<file path="src/rtl/acc_arbiter.sv">
// Two-requester round-robin arbiter fronting a shared 16-bit accumulator.
// Each granted operation runs IDLE -> EXEC -> RESP and ends with a one-cycle done pulse.
module acc_arbiter #(
  parameter int DATA_W = 16
) (
  input  logic              clock,
  input  logic              reset,
  input  logic              req_a,
  input  logic              req_b,
  input  logic [1:0]        op_a,
  input  logic [1:0]        op_b,
  input  logic [DATA_W-1:0] data_a,
  input  logic [DATA_W-1:0] data_b,
  input  logic              clr,
  output logic              gnt_a,
  output logic              gnt_b,
  output logic              done,
  output logic              owner,
  output logic [DATA_W-1:0] result,
  output logic [DATA_W-1:0] acc_out,
  output logic              busy
);

  typedef enum logic [1:0] {
    IDLE = 2'd0,
    EXEC = 2'd1,
    RESP = 2'd2
  } state_t;

  state_t            state, state_nxt;
  logic [DATA_W-1:0] acc, acc_nxt;
  logic [1:0]        op_p0;
  logic [DATA_W-1:0] data_p0;
  logic              win, win_nxt;
  logic              last_b, last_b_nxt;
  logic              gnt_a_nxt, gnt_b_nxt, done_nxt;
  logic              latch_en;
  logic              pick_b;

  // Wraps modulo 2^DATA_W; no carry or borrow is kept.
  function automatic logic [DATA_W-1:0] alu(input logic [1:0] op,
                                            input logic [DATA_W-1:0] a,
                                            input logic [DATA_W-1:0] b);
    logic [DATA_W-1:0] r;
    case (op)
      2'd0:    r = a + b;
      2'd1:    r = a - b;
      2'd2:    r = a & b;
      default: r = a | b;
    endcase
    return r;
  endfunction

  // On a tie the side not served last wins.
  assign pick_b = req_b && (!req_a || !last_b);

  always_comb begin
    state_nxt  = state;
    acc_nxt    = acc;
    win_nxt    = win;
    last_b_nxt = last_b;
    gnt_a_nxt  = 1'b0;
    gnt_b_nxt  = 1'b0;
    done_nxt   = 1'b0;
    latch_en   = 1'b0;
    case (state)
      IDLE: begin
        if (clr) begin
          acc_nxt = '0;
        end else if (req_a || req_b) begin
          win_nxt   = pick_b;
          gnt_a_nxt = !pick_b;
          gnt_b_nxt = pick_b;
          latch_en  = 1'b1;
          state_nxt = EXEC;
        end
      end
      EXEC: begin
        acc_nxt   = alu(op_p0, acc, data_p0);
        done_nxt  = 1'b1;
        state_nxt = RESP;
      end
      RESP: begin
        last_b_nxt = win;
        state_nxt  = IDLE;
      end
      default: state_nxt = IDLE;
    endcase
  end

  always_ff @(posedge clock) begin
    if (!reset) begin
      state  <= IDLE;
      acc    <= '0;
      win    <= 1'b0;
      last_b <= 1'b1;
      gnt_a  <= 1'b0;
      gnt_b  <= 1'b0;
      done   <= 1'b0;
      owner  <= 1'b0;
      result <= '0;
    end else begin
      state  <= state_nxt;
      acc    <= acc_nxt;
      win    <= win_nxt;
      last_b <= last_b_nxt;
      gnt_a  <= gnt_a_nxt;
      gnt_b  <= gnt_b_nxt;
      done   <= done_nxt;
      if (done_nxt) begin
        owner  <= win;
        result <= acc_nxt;
      end
    end
  end

  // Operand capture stage: held steady through EXEC regardless of input changes.
  always_ff @(posedge clock) begin
    if (latch_en) begin
      op_p0   <= pick_b ? op_b : op_a;
      data_p0 <= pick_b ? data_b : data_a;
    end
  end

  assign acc_out = acc;
  assign busy    = (state != IDLE);

endmodule

</file>
<file path="config.mk">
export PLATFORM = asap7
export DESIGN_NAME = acc_arbiter
export DESIGN_NICKNAME = d
export VERILOG_FILES = /design/src/rtl/acc_arbiter.sv
export SDC_FILE = /design/constraint.sdc
export NUM_CORES = 1
export LEC_CHECK = 0
export ABC_AREA = 1
export BUFFER_PORTS_ARGS = -buffer_cell BUFx2_ASAP7_75t_R
export CORE_MARGIN = 1
export CORE_UTILIZATION = 54
export CORNER = BC
export DETAILED_ROUTE_END_ITERATION = 8
export PLACE_DENSITY = 0.75
export SYNTH_ARGS = -nofsm -noshare
export SYNTH_HDL_FRONTEND = slang
export SYNTH_SLANG_ARGS = --single-unit
</file>
<file path="constraint.sdc">
# times in ps, capacitances in fF
create_clock -name clock -period 373 [get_ports clock]
set_input_delay 111.9 -clock clock [delete_from_list [all_inputs] [get_ports clock]]
set_output_delay 111.9 -clock clock [all_outputs]
set_load 2 [all_outputs]
</file>
==> flow_metrics.py, run 1 <==
metrics = {
    "synth": {
        "synth_most_common_cell": "AO21x1",
        "synth_top_area_share_pct": 25.7,
        "synth_common_cells": "AO21x1, INVx1, DFFHQNx1, NAND2x1, AOI21x1",
        "postSynthAreaPerCell_um2": 0.114,
        "synth_simple_gate_area_share_pct": 22.4,
        "yosys_warnings": 1,
        "async_reset_ff_share_pct": 0,
        "synth_comb_area_leader": "compound AO/OA/AOI/OAI gates",
        "synth_nets": 622,
        "synth_xor_area_share_pct": 5.22,
        "synth_fa_ha_area_share_pct": 1.22,
        "synthCells": 579,
        "synth_seq_area_share_pct": 25.7,
        "synth_compound_area_share_pct": 35.8,
        "synthTopCellsByArea": "DFFHQNx1, AO21x1, AOI21x1",
        "netlist_area_um2": 65.9,
        "synth_seq_cells": 58,
        "synth_flop_cell": "DFFHQNx1",
        "yosys.area.top_type": "DFFHQNx1",
        "yosysUniqueCellTypes": 39,
    },
    "sta": {
        "tightest_slew_ps": 120,
        "slew_viol_final": 0,
        "hold_viol": 0,
        "rsz0062_at_grt": "false",
        "finalClockSkew_ps": 2.74,
        "max_freq_mhz": 2990,
        "fin_ws_ps": 38.8,
        "period_share_pct": 89.6,
        "setup_tns_ps": 0,
        "whs_ps": 46.1,
        "relSlewSlack_pct": 62.4,
        "period_needed_ps": 334,
        "setup_viol": 0,
    },
    "cts": {
        "clkSinkCount": 58,
        "ctsResizeCount": 0,
        "cts_buffer_depth": 2,
        "clk_pin_slew_ps": 16,
        "cts_root_buf": "BUFx4",
        "cts_buffers": 9,
        "cts_hold_buf": 0,
        "clk_latency_ps": 46,
        "postCtsSetupBuffers": 0,
        "cts_tree": "built",
        "ctsHtreeMaxLevel": 3,
    },
    "placed_design": {
        "routabilityCongestion": 0.597,
        "dp_slack_ps": 41.5,
        "portBuffers": 77,
        "dp_hpwl_um": 1150,
    },
    "worst_setup_path": {
        "cp_slowest_stage_delay_ps": 49,
        "crit_start": "op_p0[1]$_DFFE_PP_",
        "cp-start-kind": "flip-flop",
        "worstPathRequired_ps": 408,
        "cp.arrival_ps": 369,
        "end_kind": "flip-flop",
        "worstSetupEndpoint": "result[14]$_SDFFE_PN0P_",
        "crit_chain": "INVx5, NOR2x2, BUFx3, INVx4, AND2x2, NOR2x2, NAND2x1, AO21x2, NAND2x2, NOR2x1, INVx1, NOR2x1, NAND2x1, NAND3x1, AOI21x1, OAI21x1, AOI21x1",
        "r2r_setup_slack_ps": 39,
        "r2r_end": "result[14]$_SDFFE_PN0P_",
        "crit_fanout": 21,
        "critPathKind": "reg -> reg",
        "r2r_cells": 17,
        "crit-reg2reg-launch": "op_p0[1]$_DFFE_PP_",
        "cpMaxStageDelayCell": "DFFHQNx1",
    },
    "global_routing": {
        "gr-usage-all-layers_pct": 11.3,
        "grt_pass1_vias": 4922,
        "grt_overflow_total": 0,
        "grt_max_degree": 23,
        "grt_pass1_wl_um": 2380,
    },
    "die": {
        "fp.dieW_um": 13.0,
        "start_util_pct": 55.4,
        "io_pins": 78,
        "rows": 40,
        "core_area_um2": 119,
        "die_area_um2": 170,
        "die_height_um": 13.0,
    },
    "route": {
        "first_pass_iters": 4,
        "wl_per_cell_um": 2.03,
        "via_per_inst": 7.06,
        "route.vias.total": 5209,
        "finalWirelength_um": 1500,
        "first_iter_violations": 66,
        "postRouteAntennaNets": 0,
        "route.detailed.drc": 0,
    },
    "layout": {
        "post_route_cells_drive_above_1_share_pct": 29.5,
        "fin_util_pct": 62.4,
        "syn2layout_area_growth_pct": 12.6,
        "num_antenna_cells": 0,
        "final_nets": 698,
    },
    "pwr": {
        "p_per_area_nw_per_um2": 13400,
        "ir_drop_uv": 4980,
        "power.total_w": 0.000997,
        "power_leakage_nw": 45.5,
    },
    "min_path": {
        "hold_class": "reg -> reg",
    },
    "job": {
        "drv_cap": 0,
    },
    "outcome": {
        "outcome": "finished, final reports clean",
    },
}
-- logic make-up after synthesis --
group           count (synthesis)
buf+inv                       118
compound gates                229
flops                          58
fa+ha+maj                       5
simple gates                  148
xor+xnor                       21
-- through the flow --
stage / area (µm²) / instances
6_report: 74.2 / 738
5_1_grt: 74.2 / 738
4_1_cts: 74.2 / 738
3_5_place_dp: 72.7 / 724
3_3_place_gp: 72.7 / 724
2_1_floorplan: 65.9 / 579
-- sequential cells by signal, indices dropped and copies added (netlist names) --
signal and cells:
gnt_a 1, data_p0 16, state 2, gnt_b 1
last_b 1, result 16, op_p0 2, done 1
win 1, owner 1, acc_out 16
-- how the worst min path moves through the flow --
stage	startpoint	end	slack, ps	cells after the start
CTS	result[0]$_SDFFE_PN0P_	result[0]$_SDFFE_PN0P_	46	2
global placement	result[0]$_SDFFE_PN0P_	result[0]$_SDFFE_PN0P_	45	2
floorplan	result[15]$_SDFFE_PN0P_	result[15]$_SDFFE_PN0P_	44	2
finish	result[5]$_SDFFE_PN0P_	result[5]$_SDFFE_PN0P_	46	2
global route	result[0]$_SDFFE_PN0P_	result[0]$_SDFFE_PN0P_	48	2
detailed placement	result[0]$_SDFFE_PN0P_	result[0]$_SDFFE_PN0P_	46	2
-- routing by layer --
| layer | wire (µm) | part of all wire (%) | up-vias | GRT usage [%] |
|---|---|---|---|---|
| M1 | - | - | 2027 | - |
| M2 | 555 | 37 | 2781 | 26.1 |
| M3 | 711 | 48 | 344 | 22.1 |
| M4 | 177 | 12 | 57 | 3.33 |
| M5 | 50 | 3.3 | 0 | 3.79 |
| M6 | 0 | 0 | 0 | 0 |
| M7 | 0 | 0 | - | 0 |
-- power by group --
group	leakage, nW	switching, W	total (W)	internal, W
Clock	1.14	0.0000883	0.000176	0.0000879
Combinational	35.2	0.000303	0.000514	0.000212
Sequential	9.17	0.0000326	0.000306	0.000273
Total	45.5	0.000423	0.000997	0.000573
-- critical path, delay by kind of cell (launching register included) --
kind | cells | cell delay (ps)
compound gates | 4 | 61
flops | 1 | 49
buf+inv | 4 | 77
simple gates | 9 | 131
-- area by class of cell --
type	instances	area [µm²]
clock buffer	12	1.34
clock inverter	2	0.146
timing repair buffer	87	6.49
multi-input combinational	403	42.6
inverter	96	4.39
sequential	58	16.9
tap	80	2.33
fill	685	44.8
-- cell usage in the layout, fill, tap and decap left out, drive strengths merged --
cell    instances
AO22            1
OAI22           1
OA211           5
AND3            7
AND4            1
XNOR2           2
OA21           33
DFFHQN         58
INV            98
NOR3            4
AOI21          52
FA              2
OAI21          40
OR3             1
XOR2           19
AO221           1
OR4             1
MAJ             3
OR2             2
NAND2          67
AND2           10
NAND3           6
BUF            99
AO32            2
NOR2           49
AO21           94
(Power assumes the default switching activity.)
==> inputs of run 2 (changes only) <==
Settings changed: BUFFER_PORTS_ARGS -buffer_cell BUFx2_ASAP7_75t_R to not set, CORE_ASPECT_RATIO set to 0.7, DONT_BUFFER_PORTS set to 1, PLACE_DENSITY 0.75 to 0.69.
==> run 2 against run 1 <==
Power rose by 9.8%; die area rose by 0.40%; non-clock buffer count fell by 78; register-to-register slack got worse by 7 ps; final cell count fell by 12%; clock power rose by 65%; design area fell by 6.6%; critical endpoint unchanged; via count fell by 4.6%; critical path depth did not move; count of clock-buffer cells in the layout rose by 1; first-iteration DRC count rose by 44%; combinational power fell by 3%.
==> flow_metrics.py, run 2 (synthesized netlist as in run 1, its figures left out) <==
metrics = {
    "route": {
        "wl_m3_um": 623,
        "first_iter_violations": 95,
        "wl_m2_um": 627,
        "route.vias.total": 4971,
        "route.detailed.drc": 0,
        "finalWirelength_um": 1520,
        "first_pass_iters": 3,
        "route.m4.wl_um": 222,
        "postRouteAntennaNets": 0,
        "wl_per_cell_um": 2.35,
        "top_layer": "M6",
        "via_per_inst": 7.68,
    },
    "cts": {
        "cts_root_buf": "BUFx4",
        "cts_buffer_depth": 2,
        "clkSinkCount": 58,
        "clk_latency_ps": 49,
        "cts_hold_buf": 0,
        "cts_tree": "built",
        "ctsHtreeMaxLevel": 3,
        "postCtsSetupBuffers": 0,
        "clk_pin_slew_ps": 19,
        "ctsResizeCount": 0,
        "cts_buffers": 9,
    },
    "worst_setup_path": {
        "r2r_end": "result[14]$_SDFFE_PN0P_",
        "crit_chain": "INVx5, NOR2x2, BUFx3, INVx4, AND2x2, NOR2x2, NAND2x1, AO21x2, NAND2x2, NOR2x1, AOI21x1, NOR2x1, NOR2x1, NAND3x1, AOI21x1, OAI21x1, AOI21x1",
        "cp_slowest_stage_delay_ps": 49,
        "critPathKind": "reg -> reg",
        "cp-start-kind": "flip-flop",
        "r2r_setup_slack_ps": 32,
        "worstPathRequired_ps": 409,
        "cp.arrival_ps": 377,
        "worstSetupEndpoint": "result[14]$_SDFFE_PN0P_",
        "end_kind": "flip-flop",
        "crit_start": "op_p0[1]$_DFFE_PP_",
        "cpMaxStageDelayCell": "DFFHQNx1",
        "crit-reg2reg-launch": "op_p0[1]$_DFFE_PP_",
        "r2r_cells": 17,
        "crit_fanout": 21,
    },
    "placed_design": {
        "portBuffers": 0,
        "dp_hpwl_um": 1180,
        "dp.cells": 632,
        "routabilityCongestion": 0.588,
        "dp_slack_ps": 38.1,
    },
    "layout": {
        "num_antenna_cells": 0,
        "final_cell_mix": "AO21x1, INVx1, NAND2x1, DFFHQNx1, AOI21x1",
        "final_nets": 620,
        "n_fill_cell": 664,
        "layout.cells.non_filler": 647,
        "layout_commonest_cell": "AO21x1",
        "post_route_cells_drive_above_1_share_pct": 20.1,
        "syn2layout_area_growth_pct": 5.11,
    },
    "sta": {
        "finalClockSkew_ps": 4.18,
        "max_freq_mhz": 2930,
        "whs_ps": 45.8,
        "period_share_pct": 91.5,
        "period_needed_ps": 341,
        "rsz0062_at_grt": "false",
        "setup_tns_ps": 0,
        "fin_ws_ps": 31.8,
        "setup_viol": 0,
        "hold_viol": 0,
        "tightest_slew_ps": 119,
        "slew_viol_final": 0,
        "relSlewSlack_pct": 62.8,
    },
    "die": {
        "die_area_um2": 171,
        "die_height_um": 11.2,
        "io_pins": 78,
        "rows": 33,
        "core_area_um2": 117,
        "start_util_pct": 56.1,
        "fp.dieW_um": 15.2,
    },
    "pwr": {
        "switching_share_pct": 40.1,
        "clkPwrFrac_pct": 26.6,
        "p_int_w": 0.000656,
        "ir_drop_uv": 3710,
        "combPwrFrac_pct": 45.6,
        "p_per_area_nw_per_um2": 15800,
        "pwr-share-seq_pct": 27.9,
        "p_sw_w": 0.000439,
        "power_leakage_nw": 42.6,
    },
    "global_routing": {
        "grt_max_degree": 23,
        "grt_overflow_total": 0,
        "grt_pass1_vias": 4512,
        "grt_pass1_wl_um": 2340,
        "gr-usage-all-layers_pct": 11.0,
    },
    "outcome": {
        "outcome": "finished, final reports clean",
    },
    "min_path": {
        "hold_class": "reg -> reg",
    },
    "job": {
        "drv_cap": 0,
    },
}
run 2: worst max-delay path: cells and delay by family (launching register included):
kind	cells	cell delay, ps
AOI/OAI and AO/OA	5	86
and+or+nand+nor	9	129
DFF	1	49
buffers and inverters	3	59
run 2: stage by stage:
| step | cell area [µm²] | utilization [%] | power (W) |
|---|---|---|---|
| final | 69.3 | 59.0 | 0.00109 |
| after global routing | 69.3 | 59.0 | 0.00112 |
| after CTS | 69.3 | 59.0 | 0.00109 |
| after detailed placement | 66.6 | 56.7 | 0.000808 |
| after global placement | 66.6 | 56.7 | 0.000803 |
| after floorplan | 65.9 | - | 0.000771 |
run 2: layout make-up:
type	instances	area, µm²	area share (%)
Clock buffer	13	2.46	3.56
Clock inverter	2	0.204	0.295
Sequential cell	58	16.9	24.4
Multi-Input combinational cell	403	42.6	61.5
Inverter	96	4.39	6.34
Tap cell	66	1.92	2.78
Timing Repair Buffer	9	0.787	1.14
run 2: per-layer routing:
metal,global-route usage (%),vias up
M1,-,1874
M6,0,0
M3,19.1,385
M2,27.6,2662
M4,5.00,48
M5,2.40,2
M7,0,-
run 2: how the worst min path moves through the flow:
stage	start	to	cells past startpoint
after floorplan	result[15]$_SDFFE_PN0P_	result[15]$_SDFFE_PN0P_	2
after global placement	result[3]$_SDFFE_PN0P_	result[3]$_SDFFE_PN0P_	2
after detailed placement	result[0]$_SDFFE_PN0P_	result[0]$_SDFFE_PN0P_	2
after CTS	result[0]$_SDFFE_PN0P_	result[0]$_SDFFE_PN0P_	2
after global routing	result[0]$_SDFFE_PN0P_	result[0]$_SDFFE_PN0P_	2
final	result[0]$_SDFFE_PN0P_	result[0]$_SDFFE_PN0P_	2
run 2: power by group through the flow:
stage | Clock [W] | Sequential [W] | Combinational, W
5_1_grt | 0.000299 | 0.000306 | 0.000518
3_3_place_gp | 0 | 0.000313 | 0.000490
3_5_place_dp | 0 | 0.000313 | 0.000495
6_report | 0.000291 | 0.000305 | 0.000499
2_1_floorplan | 0 | 0.000306 | 0.000464
4_1_cts | 0.000291 | 0.000305 | 0.000496
